**src/rtl/flow_snapshot_ctrl.sv**
```systemverilog
// Capture controller for the parser status CSR window: arms, freezes and releases a parser-result snapshot.
// Build option: define FLOW_SNAP_IRQ_EN to implement CTRL.IRQ_EN and a level irq while the snapshot is held.
module flow_snapshot_ctrl #(
  parameter int DROP_W = 16,
  parameter int CAP_W  = 32
) (
  input  logic         clk,
  input  logic         rst,
  input  logic         pr_valid,
  input  logic [47:0]  pr_dst_mac,
  input  logic [47:0]  pr_src_mac,
  input  logic [15:0]  pr_eth_type,
  input  logic [31:0]  pr_src_ip,
  input  logic [31:0]  pr_dst_ip,
  input  logic [7:0]   pr_protocol,
  input  logic [15:0]  pr_src_port,
  input  logic [15:0]  pr_dst_port,
  input  logic [127:0] pr_flow_key,
  input  logic         csr_wr_en,
  input  logic         csr_rd_en,
  input  logic [3:0]   csr_addr,
  input  logic [31:0]  csr_wdata,
  output logic [31:0]  csr_rdata,
  output logic         csr_rd_valid,
  output logic         snap_held,
  output logic         irq
);

  // state | meaning
  // IDLE  | disabled, parser results ignored
  // ARMED | every pr_valid overwrites the snapshot and bumps the capture counter
  // HELD  | snapshot frozen, every pr_valid bumps the saturating drop counter
  typedef enum logic [1:0] {
    IDLE  = 2'b00,
    ARMED = 2'b01,
    HELD  = 2'b10
  } state_t;

  state_t state_q, state_d;

  logic              en_q, oneshot_q, irq_en_q;
  logic [DROP_W-1:0] drop_q;
  logic [CAP_W-1:0]  cap_q;

  logic [47:0]  dst_mac_q, src_mac_q;
  logic [15:0]  eth_type_q;
  logic [31:0]  src_ip_q, dst_ip_q;
  logic [7:0]   protocol_q;
  logic [15:0]  src_port_q, dst_port_q;
  logic [127:0] flow_key_q;

  logic        ctrl_wr, en_clear, release_wr, drop_clr_wr;
  logic        capture, drop;
  logic [31:0] rd_word;

  assign ctrl_wr     = csr_wr_en && (csr_addr == 4'h1);
  assign en_clear    = ctrl_wr && !csr_wdata[0];
  assign release_wr  = ctrl_wr && csr_wdata[2];
  assign drop_clr_wr = ctrl_wr && csr_wdata[4];

  // Drops depend only on being HELD; a simultaneous release still counts the result.
  assign drop = (state_q == HELD) && pr_valid;

  always_comb begin
    state_d = state_q;
    capture = 1'b0;
    if (en_clear) begin
      state_d = IDLE;
    end else begin
      case (state_q)
        IDLE: begin
          if (ctrl_wr) state_d = ARMED;
        end
        ARMED: begin
          if (pr_valid) begin
            capture = 1'b1;
            if (oneshot_q) state_d = HELD;
          end
        end
        HELD: begin
          if (release_wr) state_d = ARMED;
        end
        default: state_d = IDLE;
      endcase
    end
  end

  always_ff @(posedge clk) begin
    if (rst) begin
      state_q   <= IDLE;
      snap_held <= 1'b0;
      en_q      <= 1'b0;
      oneshot_q <= 1'b0;
      drop_q    <= '0;
      cap_q     <= '0;
    end else begin
      state_q   <= state_d;
      snap_held <= (state_d == HELD);
      if (ctrl_wr) begin
        en_q      <= csr_wdata[0];
        oneshot_q <= csr_wdata[1];
      end
      if (drop_clr_wr) begin
        drop_q <= '0;
      end else if (drop && (drop_q != '1)) begin
        drop_q <= drop_q + DROP_W'(1);
      end
      if (capture) cap_q <= cap_q + CAP_W'(1);
    end
  end

  always_ff @(posedge clk) begin
    if (rst) begin
      dst_mac_q  <= '0;
      src_mac_q  <= '0;
      eth_type_q <= '0;
      src_ip_q   <= '0;
      dst_ip_q   <= '0;
      protocol_q <= '0;
      src_port_q <= '0;
      dst_port_q <= '0;
      flow_key_q <= '0;
    end else if (capture) begin
      dst_mac_q  <= pr_dst_mac;
      src_mac_q  <= pr_src_mac;
      eth_type_q <= pr_eth_type;
      src_ip_q   <= pr_src_ip;
      dst_ip_q   <= pr_dst_ip;
      protocol_q <= pr_protocol;
      src_port_q <= pr_src_port;
      dst_port_q <= pr_dst_port;
      flow_key_q <= pr_flow_key;
    end
  end

`ifdef FLOW_SNAP_IRQ_EN
  logic irq_en_d;
  logic unused_wdata;

  assign irq_en_d     = ctrl_wr ? csr_wdata[3] : irq_en_q;
  assign unused_wdata = ^csr_wdata[31:5];

  // Gating with the next state/enable lets a release or IRQ_EN clear drop irq one cycle after the write.
  always_ff @(posedge clk) begin
    if (rst) begin
      irq_en_q <= 1'b0;
      irq      <= 1'b0;
    end else begin
      irq_en_q <= irq_en_d;
      irq      <= snap_held && (state_d == HELD) && irq_en_d;
    end
  end
`else
  logic unused_wdata;

  assign unused_wdata = ^{csr_wdata[31:5], csr_wdata[3]};
  assign irq_en_q     = 1'b0;
  assign irq          = 1'b0;
`endif

  always_comb begin
    rd_word = '0;
    case (csr_addr)
      4'h0: rd_word = 32'(cap_q);
      4'h1: rd_word = {16'(drop_q), 6'b0, state_q, 4'b0, irq_en_q, 1'b0, oneshot_q, en_q};
      4'h2: rd_word = dst_mac_q[31:0];
      4'h3: rd_word = {16'h0, dst_mac_q[47:32]};
      4'h4: rd_word = src_mac_q[31:0];
      4'h5: rd_word = {16'h0, src_mac_q[47:32]};
      4'h6: rd_word = {16'h0, eth_type_q};
      4'h7: rd_word = src_ip_q;
      4'h8: rd_word = dst_ip_q;
      4'h9: rd_word = {24'h0, protocol_q};
      4'hA: rd_word = (protocol_q == 8'd17) ? {src_port_q, dst_port_q} : 32'h0;
      4'hB: rd_word = (protocol_q == 8'd6) ? {src_port_q, dst_port_q} : 32'h0;
      4'hC: rd_word = flow_key_q[31:0];
      4'hD: rd_word = flow_key_q[63:32];
      4'hE: rd_word = flow_key_q[95:64];
      4'hF: rd_word = flow_key_q[127:96];
      default: rd_word = '0;
    endcase
  end

  always_ff @(posedge clk) begin
    if (rst) begin
      csr_rdata    <= '0;
      csr_rd_valid <= 1'b0;
    end else begin
      csr_rd_valid <= csr_rd_en;
      if (csr_rd_en) csr_rdata <= rd_word;
    end
  end

endmodule
```
**config.mk**
```make
export PLATFORM = ihp-sg13g2
export DESIGN_NAME = flow_snapshot_ctrl
export DESIGN_NICKNAME = d
export VERILOG_FILES = /design/src/rtl/flow_snapshot_ctrl.sv
export SDC_FILE = /design/constraint.sdc
export NUM_CORES = 1
export LEC_CHECK = 0
export ABC_AREA = 1
export CAP_MARGIN = 0
export CORE_ASPECT_RATIO = 1.5
export CORE_MARGIN = 20
export CORE_UTILIZATION = 45
export DETAILED_ROUTE_END_ITERATION = 16
export DONT_BUFFER_PORTS = 1
export PLACE_DENSITY_LB_ADDON = 0.05
export SYNTH_ARGS = -nofsm -noshare
export SYNTH_HDL_FRONTEND = slang
export SYNTH_SLANG_ARGS = --single-unit
```
**constraint.sdc**
```tcl
create_clock -name clk -period 2.5 [get_ports clk]
set_clock_uncertainty 0.2 [all_clocks]
set_input_delay 0.25 -clock clk [delete_from_list [all_inputs] [get_ports clk]]
set_output_delay 0.25 -clock clk [all_outputs]
set_load 0.01 [all_outputs]
```
**ihp-sg13g2_excerpts/config.mk**
```make
# Some lines of ihp-sg13g2/config.mk
# The design's config.mk overrides what is set with ?=.
export DONT_USE_CELLS += \
sg13g2_lgcp_1 \
sg13g2_sighold \
sg13g2_slgcp_1 \
sg13g2_dfrbp_2
export MIN_ROUTING_LAYER    ?= Metal2
export MAX_ROUTING_LAYER    ?= Metal5
```
**ihp-sg13g2_excerpts/tech.lef**
```lef
# Some lines of ihp-sg13g2/lef/sg13g2_tech.lef
LAYER Metal2
  TYPE ROUTING ;
  DIRECTION VERTICAL ;
  PITCH 0.48 ;
  WIDTH 0.20 ;
END Metal2
LAYER Metal3
  TYPE ROUTING ;
  DIRECTION HORIZONTAL ;
  PITCH 0.42 ;
  WIDTH 0.20 ;
END Metal3
LAYER Metal4
  TYPE ROUTING ;
  DIRECTION VERTICAL ;
  PITCH 0.48 ;
  WIDTH 0.20 ;
END Metal4
LAYER Metal5
  TYPE ROUTING ;
  DIRECTION HORIZONTAL ;
  PITCH 0.42 ;
  WIDTH 0.20 ;
END Metal5
# Some lines of ihp-sg13g2/lef/sg13g2_stdcell.lef
SITE CoreSite
  CLASS CORE ;
  SIZE 0.48 BY 3.78 ;
END CoreSite
```
**ihp-sg13g2_excerpts/setRC.tcl**
```tcl
# Some lines of ihp-sg13g2/setRC.tcl
# kohm/um and pF/um, for estimates until the routed wires are extracted.
set_layer_rc -layer Metal2 -resistance 2.53519E-03 -capacitance 1.69121E-04
set_layer_rc -layer Metal3 -resistance 1.54329E-03 -capacitance 1.82832E-04
set_layer_rc -layer Metal4 -resistance 6.31424E-04 -capacitance 1.66454E-04
set_layer_rc -layer Metal5 -resistance 6.84051E-04 -capacitance 8.57431E-05
set_wire_rc -signal -resistance 2.07259E-03 -capacitance 1.73072E-04
set_wire_rc -clock -resistance 2.48603E-03 -capacitance 1.44812E-04
```
**ihp-sg13g2_excerpts/cells.lib**
```liberty
/* Excerpt of the cell library that the flow read, with its values unchanged. It holds, for a
   selection of cell families, the type with the most instances after synthesis (run 1). It also
   covers part of the worst setup path after layout (run 1). Delay tables are given for some arcs of
   that path, cut to the rows and columns near its slews and loads. Where several tables fit an
   arc's edges, the slowest sets its delay; tables that set no delay on this path are left out.
   Everything else is left out. */
/* ihp-sg13g2/lib/sg13g2_stdcell_typ_1p20V_25C.lib */
library (sg13g2_stdcell_typ_1p20V_25C) {
  delay_model : table_lookup;
  capacitive_load_unit (1,pf);
  leakage_power_unit : "1pW";
  time_unit : "1ns";
  voltage_unit : "1V";
  input_threshold_pct_fall : 50;
  input_threshold_pct_rise : 50;
  nom_temperature : 25;
  nom_voltage : 1.2;
  output_threshold_pct_fall : 50;
  output_threshold_pct_rise : 50;
  slew_lower_threshold_pct_fall : 20;
  slew_lower_threshold_pct_rise : 20;
  slew_upper_threshold_pct_fall : 80;
  slew_upper_threshold_pct_rise : 80;
  operating_conditions (sg13g2_stdcell_typ_1p20V_25C) {
    process : 1;
    temperature : 25;
    voltage : 1.2;
  }
  lu_table_template (TIMING_DELAY_7x7ds1) {
    variable_1 : input_net_transition;
    variable_2 : total_output_net_capacitance;
  }
  cell (sg13g2_a21oi_1) {
    area : 9.072;
    cell_leakage_power : 114.477;
    pin (Y) {
      direction : "output";
      function : "!((A1*A2)+B1)";
      timing () {
        related_pin : "B1";
        timing_sense : negative_unate;
        timing_type : combinational;
        when : "(A1 * !A2)";
        cell_rise (TIMING_DELAY_7x7ds1) {
          index_1 ("0.0186, 0.0966");
          index_2 ("0.001, 0.0234, 0.039");
          values ( \
            "0.0442518, 0.177882, 0.26846", \
            "0.0714742, 0.213119, 0.303945" \
          );
        }
      }
    }
    pin (A1) {
      direction : "input";
      capacitance : 0.00301392;
    }
    pin (A2) {
      direction : "input";
      capacitance : 0.00304949;
    }
    pin (B1) {
      direction : "input";
      capacitance : 0.00287829;
    }
  }
  cell (sg13g2_and2_1) {
    area : 9.072;
    pin (X) {
      direction : "output";
      function : "(A*B)";
      timing () {
        related_pin : "A";
        timing_sense : positive_unate;
        timing_type : combinational;
        cell_rise (TIMING_DELAY_7x7ds1) {
          index_1 ("0.0186, 0.0966");
          index_2 ("0.001, 0.0234");
          values ( \
            "0.0662975, 0.135082", \
            "0.0984872, 0.168245" \
          );
        }
      }
    }
    pin (A) {
      direction : "input";
      capacitance : 0.00254256;
    }
    pin (B) {
      direction : "input";
      capacitance : 0.00253612;
    }
  }
  cell (sg13g2_buf_1) {
    area : 7.2576;
    pin (X) {
      direction : "output";
      function : "A";
      timing () {
        related_pin : "A";
        timing_sense : positive_unate;
        timing_type : combinational;
        cell_rise (TIMING_DELAY_7x7ds1) {
          index_1 ("0.0186, 0.0966, 0.174, 0.3294, 0.6408");
          index_2 ("0.0234, 0.039");
          values ( \
            "0.115315, 0.158891", \
            "0.149228, 0.192875", \
            "0.170779, 0.214343", \
            "0.202704, 0.246186", \
            "0.249008, 0.292117" \
          );
        }
      }
    }
    pin (A) {
      direction : "input";
      capacitance : 0.00226339;
    }
  }
  cell (sg13g2_dfrbpq_1) {
    area : 48.9888;
    cell_leakage_power : 510.516;
    pin (Q) {
      direction : "output";
      function : "IQ";
      timing () {
        related_pin : "CLK";
        timing_sense : non_unate;
        timing_type : rising_edge;
        cell_fall (TIMING_DELAY_7x7ds1) {
          index_1 ("0.0186, 0.0966");
          index_2 ("0.0234, 0.039, 0.0648");
          values ( \
            "0.209118, 0.243731, 0.300859", \
            "0.246853, 0.281603, 0.338701" \
          );
        }
      }
    }
    pin (CLK) {
      direction : "input";
      capacitance : 0.00276968;
    }
    pin (D) {
      direction : "input";
      capacitance : 0.00141962;
    }
    pin (RESET_B) {
      direction : "input";
      capacitance : 0.00508666;
    }
    ff (IQ,IQN) {
      clear : "RESET_B'";
      clocked_on : "CLK";
      next_state : "D";
    }
  }
  cell (sg13g2_inv_1) {
    area : 5.4432;
    cell_leakage_power : 63.0032;
    pin (Y) {
      direction : "output";
      function : "!(A)";
    }
    pin (A) {
      direction : "input";
      capacitance : 0.00286745;
    }
  }
  cell (sg13g2_nand2_1) {
    area : 7.2576;
    cell_leakage_power : 81.2456;
    pin (Y) {
      direction : "output";
      function : "!(A*B)";
    }
    pin (A) {
      direction : "input";
      capacitance : 0.00288593;
    }
    pin (B) {
      direction : "input";
      capacitance : 0.00297812;
    }
  }
  cell (sg13g2_o21ai_1) {
    area : 9.072;
    cell_leakage_power : 126.64;
    pin (Y) {
      direction : "output";
      function : "!((A1+A2)*B1)";
      timing () {
        related_pin : "A2";
        timing_sense : negative_unate;
        timing_type : combinational;
        cell_fall (TIMING_DELAY_7x7ds1) {
          index_1 ("0.0966, 0.174");
          index_2 ("0.001, 0.0234");
          values ( \
            "0.0625656, 0.168741", \
            "0.0752713, 0.197652" \
          );
        }
      }
    }
    pin (A1) {
      direction : "input";
      capacitance : 0.00337155;
    }
    pin (A2) {
      direction : "input";
      capacitance : 0.0033406;
    }
    pin (B1) {
      direction : "input";
      capacitance : 0.00320963;
    }
  }
}
```
Cells and area after synthesis (run 1), for the excerpt's cell types.
Cells by type: dfrbpq_1 (count 429, total area 21016.2 µm²); inv_1 (count 409, total area 2226.3 µm²); a21oi_1 (count 403, total area 3656.0 µm²); o21ai_1 (count 400, total area 3628.8 µm²); nand2_1 (count 241, total area 1749.1 µm²); buf_1 (count 179, total area 1299.1 µm²); and2_1 (count 9, total area 81.6 µm²); types not in the excerpt (21) (count 367, total area 3549.9 µm²); total (count 2437, total area 37207.0 µm²).

Worst setup path after layout (run 1), arc by arc. Extracted parasitics: loads include the wires, and delays are computed at the effective capacitance, not at the whole load.

Path kind: reg-to-reg. Clock arrival at the launching flip-flop: 0.2836 ns.

Arcs: dfrbpq_1 (pins CLK to Q, edges rise to fall, input wire delay 0.0000 ns, slew at the input 0.0254 ns, load capacitance 0.0495 pF, arc delay 0.2693 ns, arrival at the output 0.5530 ns); nor2_2 (pins A to Y, edges fall to rise, input wire delay 0.0006 ns, slew at the input 0.1564 ns, load capacitance 0.0126 pF, arc delay 0.1151 ns, arrival at the output 0.6686 ns); and2_1 (pins A to X, edges rise to rise, input wire delay 0.0000 ns, slew at the input 0.0802 ns, load capacitance 0.0072 pF, arc delay 0.1109 ns, arrival at the output 0.7796 ns); and2_1 (pins B to X, edges rise to rise, input wire delay 0.0000 ns, slew at the input 0.0427 ns, load capacitance 0.0414 pF, arc delay 0.1994 ns, arrival at the output 0.9790 ns); buf_1 (pins A to X, edges rise to rise, input wire delay 0.0004 ns, slew at the input 0.1745 ns, load capacitance 0.0390 pF, arc delay 0.2138 ns, arrival at the output 1.1933 ns); buf_2 (pins A to X, edges rise to rise, input wire delay 0.0009 ns, slew at the input 0.1645 ns, load capacitance 0.0381 pF, arc delay 0.1731 ns, arrival at the output 1.3673 ns); buf_1 (pins A to X, edges rise to rise, input wire delay 0.0002 ns, slew at the input 0.0890 ns, load capacitance 0.0356 pF, arc delay 0.1796 ns, arrival at the output 1.5470 ns); buf_1 (pins A to X, edges rise to rise, input wire delay 0.0009 ns, slew at the input 0.1507 ns, load capacitance 0.0349 pF, arc delay 0.1963 ns, arrival at the output 1.7442 ns); buf_1 (pins A to X, edges rise to rise, input wire delay 0.0004 ns, slew at the input 0.1483 ns, load capacitance 0.0355 pF, arc delay 0.1971 ns, arrival at the output 1.9418 ns); o21ai_1 (pins A2 to Y, edges rise to fall, input wire delay 0.0003 ns, slew at the input 0.1504 ns, load capacitance 0.0042 pF, arc delay 0.0882 ns, arrival at the output 2.0303 ns); a21oi_1 (pins B1 to Y, edges fall to rise, input wire delay 0.0000 ns, slew at the input 0.0626 ns, load capacitance 0.0055 pF, arc delay 0.0873 ns, arrival at the output 2.1177 ns).

Arrival: 2.1177 ns. Required time: 2.4522 ns. Path slack: 0.3344 ns.

==> flow_summary.toml, run 1 <==
[worst_hold_path]
worstHoldPathCells = 3
hp-class = "input pin to register"

[worst_setup_path]
arrival_ns = 2.12
critical_path_required_ns = 2.45
crit_fanout = 8
slowest_stage = "dfrbpq_1"
criticalPathCategory = "register to register"
critPathBufInv = 5
endpoint_kind = "register"
crit_family = "buffers and inverters"
cp_cell_sequence = "nor2_2, and2_1, and2_1, buf_1, buf_2, buf_1, buf_1, buf_1, o21ai_1, a21oi_1"
cp.depth = 10
cpPeakStageDelay_ns = 0.27
startpoint_type = "register"
reg2reg_depth = 10
cp_common_cell = "buf_1"

[grt]
grt_usage_pct = 13.5
grt_overflow_total = 0
grt_pass1_vias = 19500
grt_pass1_wl_mm = 160
grt_max_degree = 51
antenna_found_initial = 0

[place]
placed_area_um2 = 40900
place_congestion = 0.605
numPortBuffers = 0
dp_hpwl_mm = 91.3

[layout]
nNetsFinal = 3756
areaGrowthSynthToFinish_pct = 33.8
diodes = 0
regArea_um2 = 21000
multi_input_area_um2 = 12600
fillers = 4202
finish.instance_area_um2 = 49800
layout-drive-gt1-share_pct = 3.38
utilization_pct = 61.1

[detailed_routing]
ant_nets = 0
drt-pass1-iter-count = 5
vias = 20000
wl_per_cell_um = 34.0
wl_mm = 115
first_iter_violations = 1599
post-route-drc-count = 0
via_per_inst = 5.94

[floorplan]
rows = 92
tap_cells = 0
core_um2 = 81500
dieWidth_um = 275
start_util_pct = 45.7
io_pins = 420
dieHeight_um = 392
die-area_um2 = 108000

[synth]
synth_comb_area_leader = "compound AO/OA/AOI/OAI gates"
synth_top_area_cell = "dfrbpq_1"
synthMuxAreaShare_pct = 0
ys_seq_area_share_pct = 56.5
yosys_warnings = 1
syn-mean-instance-area_um2 = 15.3
yosysTopAreaCellShare_pct = 56.5
synth_compound_area_share_pct = 21.7
synth-simple-area-share_pct = 12.0
synth_cell_types = 28
synthTopCellsByArea = "dfrbpq_1, a21oi_1, o21ai_1"
synth_seq_cells = 429
synth-xor-area-share_pct = 0.0390
synth_area_um2 = 37200
netlist_instances = 2437

[cts]
numCtsBuffers = 63
clockRootBuffer = "buf_16"
ctsResizeCount = 0
postCtsSetupRepairBufs = 0
htreeDepth = 3
insertion_delay_ns = 0.29
cts_tree = "built"
clkTransAtPathRegs_ns = 0.03
clock-sinks = 429
clockBufferDepth = 3

[sta]
min_period_over_period_pct = 86.6
hold_violations = 0
timing.fmax_mhz = 462
tightest_slew_ns = 0.523
setup_tns_ns = 0
period_minus_slack_ns = 2.17
slew_headroom_pct = 79.1
rsz0062_at_grt = "no"
maxSlewViolCount = 0
setup_viol = 0
drv_fanout = 0

[power_and_ir_drop]
ir_drop_mv = 8.62
power_leakage_nw = 2310
p_per_area_nw_per_um2 = 326

[status]
outcome = "finished clean"

[run]
cap_violations = 0
## tightest hold or removal path: cells and delay by family
kind,cells,cell delay (ns)
simple gates,2,0.17
compound gates,1,0.06
## registers in the layout (all words and copies together) (netlist names), 8 cells and up
| name | cells |
|---|---|
| eth_type_q | 16 |
| src_mac_q | 48 |
| drop_q | 16 |
| cap_q | 32 |
| protocol_q | 8 |
| dst_ip_q | 32 |
| src_ip_q | 32 |
| src_port_q | 16 |
| csr_rdata | 32 |
| dst_mac_q | 48 |
| dst_port_q | 16 |
| flow_key_q | 128 |
## metal layers
metal | up-vias | track usage (%) | wire length [um]
Metal2 | 9488 | 36.9 | 63300
Metal1 | 9867 | - | -
Metal4 | 0 | 0.453 | 5890
Metal5 | - | 0 | 0
Metal3 | 668 | 18.7 | 45500
## layout by cell type, fill, tap and decap left out
master,n
nor2_1,87
xnor2_1,1
nand3_1,42
nand4_1,39
o21ai_1,400
and3_1,3
and4_1,2
dfrbpq_1,429
tiehi,429
buf_8,4
dlygate4sd3_1,355
nand2b_2,1
nor2b_1,11
inv_1,409
nor3_2,4
buf_4,3
nand2_2,6
inv_2,1
nor2_2,5
nand2_1,241
a22oi_1,72
nand3b_1,1
and2_1,9
buf_1,244
nor4_1,31
nor3_1,49
buf_2,22
tielo,1
a21oi_1,403
nor2b_2,3
buf_16,65
## worst paths after layout
check / startpoint / end / slack (ns)
max: snap_held / flow_key_q[67] / 0.33
min: csr_wr_en / en_q / 0.06
max reg2reg: snap_held / flow_key_q[67] / 0.33
min reg2reg: src_port_q[1] / src_port_q[1] / 0.09
## through the flow
stage               power, W  setup WS, ns  hold slack (ns)  std cells
CTS                   0.0162         0.326          0.00648       3358
finish                0.0162         0.334           0.0611       3372
floorplan            0.00983         0.710           0.0631       2865
global route          0.0165         0.116           0.0571       3372
global placement      0.0100         0.369           0.0775       2938
detailed placement    0.0100         0.336           0.0840       2938
## cell families after synthesis
group	Yosys count
buf+inv	596
simple gates	534
flops	429
compound gates	875
other cells	2
xor+xnor	1
## Yosys cell counts
library cell / instances
and3_1: 3
and4_1: 2
buf_4: 6
xnor2_1: 1
nor2b_2: 3
nor2_1: 87
inv_1: 409
nand4_1: 39
nand2_1: 241
buf_2: 1
nand2_2: 6
nor2b_1: 11
a21oi_1: 403
inv_2: 1
nand3b_1: 1
nand2b_2: 1
buf_1: 179
nor2_2: 5
and2_1: 9
o21ai_1: 400
nor4_1: 31
tiehi: 1
nand3_1: 42
dfrbpq_1: 429
tielo: 1
a22oi_1: 72
nor3_1: 49
nor3_2: 4
## area by class of cell
| cell class | instances | share of cell area (%) |
|---|---|---|
| Clock buffer | 66 | 5.97 |
| Inverter | 410 | 4.49 |
| Multi-Input combinational cell | 1410 | 25.2 |
| Sequential cell | 429 | 42.2 |
| Tie cell | 430 | 6.27 |
| Timing Repair Buffer | 627 | 15.8 |
## repair_timing
item / CTS / global route
hold endpoints to repair: 413 / 1
hold buffers: 354 / 1
endpoints found under the setup margin: 0 / 0
## power breakdown
part	internal, W	switching [W]	total [W]
sequential	0.00943	0.0000525	0.00948
clock	0.00381	0.00207	0.00588
combinational	0.000398	0.000443	0.000841
Power figures use the tool's default switching activity.
==> run 2: changes to the inputs <==
Clock period 2.5 ns to 2.61 ns, I/O delays scaled along.
==> run 2 against run 1 <==
Sequential power shrank 4.1%. Combinational power shrank 4.9%. Non-clock buffer count shrank 6. Utilization shrank 0.19 points. Flip-flop and latch count is the same. Cell count shrank 0.18%. Global-route usage grew 0.10 points. Hold slack lost 0.029 ns. Total power shrank 4.2%. Via count grew 0.46%.
==> flow_summary.toml, run 2 (same netlist as run 1, synthesis figures left out) <==
[place]
numPortBuffers = 0
dp_hpwl_mm = 91.9
dp_cells = 2934
place_congestion = 0.608
place_ws_ns = 0.384
placed_area_um2 = 40800

[cts]
cts_tree = "built"
clockBufferDepth = 3
htreeDepth = 3
clockRootBuffer = "buf_16"
insertion_delay_ns = 0.29
clkTransAtPathRegs_ns = 0.03
numCtsBuffers = 63
ctsResizeCount = 0
clock-sinks = 429

[layout]
utilization_pct = 60.9
nNetsFinal = 3750
finish.instance_area_um2 = 49600
final_cell_mix = "dfrbpq_1, tiehi, inv_1"
largest_reg_flops = 128
layout.cells.non_filler = 3366
fillers = 4197
reg_top3 = "flow_key_q (128), dst_mac_q (48), src_mac_q (48)"
layout-drive-gt1-share_pct = 3.03
areaGrowthSynthToFinish_pct = 33.4
diodes = 0
regMostFlops = "flow_key_q"

[grt]
grt_usage_pct = 13.6
grt_pass1_vias = 19500
grt_pass1_wl_mm = 161
grt_overflow_total = 0
grt_max_degree = 34
antenna_found_initial = 2

[power_and_ir_drop]
p_per_area_nw_per_um2 = 313
power_leakage_nw = 2320
ir_drop_mv = 5.21

[sta]
tightest_slew_ns = 0.542
timing.fmax_mhz = 454
setup_viol = 0
drv_fanout = 0
hold_violations = 0
period_minus_slack_ns = 2.20
maxSlewViolCount = 0
setup_tns_ns = 0
rsz0062_at_grt = "no"
fin_ws_ns = 0.405
min_period_over_period_pct = 84.5
slew_headroom_pct = 78.4

[floorplan]
start_util_pct = 45.7
dieHeight_um = 392
die-area_um2 = 108000
core_um2 = 81500
tap_cells = 0
rows = 92
dieWidth_um = 275
io_pins = 420

[worst_hold_path]
hp-class = "input pin to register"

[worst_setup_path]
reg2reg_depth = 10
endpoint_kind = "register"
cpPeakStageDelay_ns = 0.27
timing.rr.end = "dst_mac_q[8]"
reg2reg_slack_ns = 0.41
endpoint = "dst_mac_q[8]"
cp.depth = 10
critical_path_required_ns = 2.57
criticalPathCategory = "register to register"
r2r-start = "snap_held"
startpoint_type = "register"
critPathLaunch = "snap_held"
cp_common_cell = "buf_1"
slowest_stage = "dfrbpq_1"
critPathBufInv = 5
arrival_ns = 2.17
crit_fanout = 8
crit_family = "buffers and inverters"
cp_cell_sequence = "nor2_2, and2_1, and2_1, buf_1, buf_1, buf_1, buf_1, buf_1, o21ai_1, a21oi_1"

[detailed_routing]
ant_nets = 0
wl_mm = 115
vias = 20100
drt-pass1-iter-count = 5
via_per_inst = 5.98
wl_per_cell_um = 34.2
first_iter_violations = 1419
post-route-drc-count = 0

[run]
cap_violations = 0

[status]
outcome = "finished clean"
-- run 2: layer usage --
metal   routed length (um)  vias up  global-route usage, %
Metal1                   -     9858                      -
Metal2               64000     9517                   37.6
Metal3               45400      730                   18.7
Metal4                5550       11                  0.267
Metal5                  90        -                      0
-- run 2: area by class of cell --
type | count | area [um^2] | area share, %
sequential | 429 | 21000 | 42.4
multi-input combinational | 1410 | 12600 | 25.3
timing repair buffer | 621 | 7730 | 15.6
tie | 430 | 3120 | 6.29
clock buffer | 66 | 2970 | 5.99
inverter | 410 | 2230 | 4.50
-- run 2: worst min-delay path by stage --
stage / start / endpoint / cells past startpoint
after global placement: cap_q[31] / cap_q[31] / 1
after global routing: pr_src_ip[15] / src_ip_q[15] / 2
after floorplan: cap_q[31] / cap_q[31] / 1
after detailed placement: src_mac_q[35] / src_mac_q[35] / 2
final: pr_src_ip[15] / src_ip_q[15] / 2
after CTS: pr_src_ip[15] / src_ip_q[15] / 2
-- run 2: stage by stage --
stage | total power (W) | hold WS [ns]
detailed placement | 0.00957 | 0.0874
floorplan | 0.00942 | 0.0631
global placement | 0.00957 | 0.0774
CTS | 0.0155 | 0.00149
global route | 0.0158 | 0.00655
finish | 0.0155 | 0.0324
-- run 2: worst reg2reg max path, stage by stage (launching register included) --
cell and delay [ns]:
dfrbpq_1 0.27, nor2_2 0.11, and2_1 0.11, and2_1 0.21, buf_1 0.23, buf_1 0.22
buf_1 0.19, buf_1 0.19, buf_1 0.19, o21ai_1 0.09, a21oi_1 0.07
-- run 2: repair_timing --
action,CTS,global route
endpoints found under the hold margin,403,0
hold buffers,352,0
setup buffers,0,0
-- run 2: report_power, final --
| part | internal, W | switching (W) |
|---|---|---|
| Combinational | 0.000377 | 0.000423 |
| Clock | 0.00365 | 0.00199 |
| Sequential | 0.00903 | 0.0000500 |
| Total | 0.0131 | 0.00246 |
==> run 3: changes to the inputs <==
Clock period 2.61 ns to 2.1 ns, I/O delays scaled along.
==> run 3 against run 2 <==
Hold slack improved by 0.014 ns. Via count increased by 1.8%. First-iteration DRC count increased by 14%. Largest cell class unchanged. Highest routed layer unchanged.
==> flow_summary.toml, run 3 (same netlist as run 1, synthesis figures left out) <==
[status]
outcome = "finished clean"

[worst_setup_path]
arrival_ns = 1.99
reg2reg_slack_ns = 0.15
endpoint_kind = "register"
cp_cell_sequence = "dlygate4sd3_1, nand4_1, and2_2, buf_2, buf_1, buf_2, o21ai_1, a21oi_1, dlygate4sd3_1"
crit_fanout = 8
crit_family = "buffers and inverters"
criticalPathCategory = "input pin to register"
critical_path_required_ns = 2.07
r2r-start = "protocol_q[3]"
slowest_stage = "dlygate4sd3_1"
reg2reg_depth = 11
critPathBufInv = 5
timing.rr.end = "csr_rdata[6]"
cpPeakStageDelay_ns = 0.40
startpoint_type = "input pin"

[layout]
largest_reg_flops = 128
final_cell_mix = "dfrbpq_1, tiehi, inv_1"
reg_top3 = "flow_key_q (128), dst_mac_q (48), src_mac_q (48)"
fillers = 4204
layout-drive-gt1-share_pct = 4.33
nNetsFinal = 3828
areaGrowthSynthToFinish_pct = 35.9
regMostFlops = "flow_key_q"

[detailed_routing]
drt-pass1-iter-count = 5
first_iter_violations = 1620
wl_mm = 117
wl_metal3_mm = 46.0
post-route-drc-count = 0
routed-wl-metal4_mm = 6.55
vias = 20500
dr.max_layer_used = "Metal5"
ant_nets = 0
wl_per_cell_um = 34.0
wl_metal2_mm = 64.7
via_per_inst = 5.94

[sta]
rsz0062_at_grt = "no"
timing.fmax_mhz = 494
tightest_slew_ns = 0.503
hold_violations = 0
setup_tns_ns = 0
slew_headroom_pct = 79.9
min_period_over_period_pct = 96.4
drv_fanout = 0
period_minus_slack_ns = 2.02
hold_ws_ns = 0.0465
maxSlewViolCount = 0
setup_viol = 0

[worst_hold_path]
hold_end = "dst_ip_q[29]"
hold_start = "rst"
worstHoldPathCells = 4
hp-class = "input pin to register"

[grt]
antenna_found_initial = 0
grt_pass1_wl_mm = 164
grt_pass1_vias = 20000
grt_max_degree = 52
grt_overflow_total = 0
grt_usage_pct = 13.9

[cts]
insertion_delay_ns = 0.30
clkTransAtPathRegs_ns = 0.02
numCtsBuffers = 63
htreeDepth = 3
clockBufferDepth = 3
clockRootBuffer = "buf_16"
clock-sinks = 429
cts_tree = "built"

[floorplan]
io_pins = 420
dieHeight_um = 392
die-area_um2 = 108000
dieWidth_um = 275
start_util_pct = 45.7
tap_cells = 0
rows = 92
core_um2 = 81500

[power_and_ir_drop]
ir_drop_mv = 8.43
p_per_area_nw_per_um2 = 383
power.total_w = 0.0193
power_leakage_nw = 2260

[place]
dp_hpwl_mm = 93.0
place_congestion = 0.613
numPortBuffers = 0

[run]
cap_violations = 0
==> run 3: changes by cell type in the layout (fill, tap and decap cells not counted) <==
cell	before	now
and2_1	9	8
buf_2	16	42
dlygate4sd3_1	352	358
buf_8	1	14
buf_4	0	6
nor4_1	31	30
and2_2	0	1
antennanp	0	3
buf_1	253	280
nor4_2	0	1
==> run 3: worst max-delay path by stage <==
stage / from / endpoint / slack (ns) / cells after the start
2_1_floorplan: cap_q[2] / cap_q[29] / 0.33 / 14
3_3_place_gp: csr_addr[0] / csr_rdata[8] / 0.17 / 12
3_5_place_dp: csr_addr[0] / flow_key_q[104] / 0.02 / 11
4_1_cts: csr_rd_en / csr_rdata[3] / 0.02 / 5
5_1_grt: protocol_q[5] / csr_rdata[6] / 0.002 / 11
6_report: csr_wr_en / src_ip_q[28] / 0.08 / 9
==> run 3: area by class of cell <==
cell class	count	area, um^2	share of cell area, %
repair buffers	699	8650	17.1
inverters	410	2230	4.42
multi-input cells	1410	12600	24.8
diodes	3	16.3	0.0323
tie cells	430	3120	6.17
clock buffers	66	2970	5.88
flip-flops and latches	429	21000	41.6
==> run 3: metrics by stage <==
stage	utilization [%]	std cells	worst slack (ns)	instance area, um^2
finish	62.1	3447	0.0763	50600
global placement	51.1	3002	0.173	41600
floorplan	-	2865	0.327	40300
detailed placement	51.1	3003	0.0163	41600
CTS	61.9	3427	0.0228	50400
global route	62.1	3444	0.00167	50600
==> run 3: tightest hold or removal path, stage by stage <==
cell     delay (ns)
inv_1          0.09
buf_1          0.12
o21ai_1        0.05
a21oi_1        0.03
==> run 3: timing repair <==
item,in CTS,in global routing
setup buffers,0,3
setup endpoints to repair,0,58
hold endpoints to repair,412,0
hold buffers,358,0
gates resized for setup,0,5
==> run 3: report_power, final <==
group	switching, W	internal, W	total, W
clock	0.00250	0.00453	0.00703
sequential	0.0000616	0.0112	0.0113
combinational	0.000536	0.000492	0.00103
total	0.00309	0.0163	0.0193
==> run 3: per-layer routing <==
metal | track usage, % | vias to the layer above
Metal3 | 19.0 | 772
Metal5 | 0 | -
Metal1 | - | 10000
Metal2 | 38.2 | 9688
Metal4 | 0.537 | 2
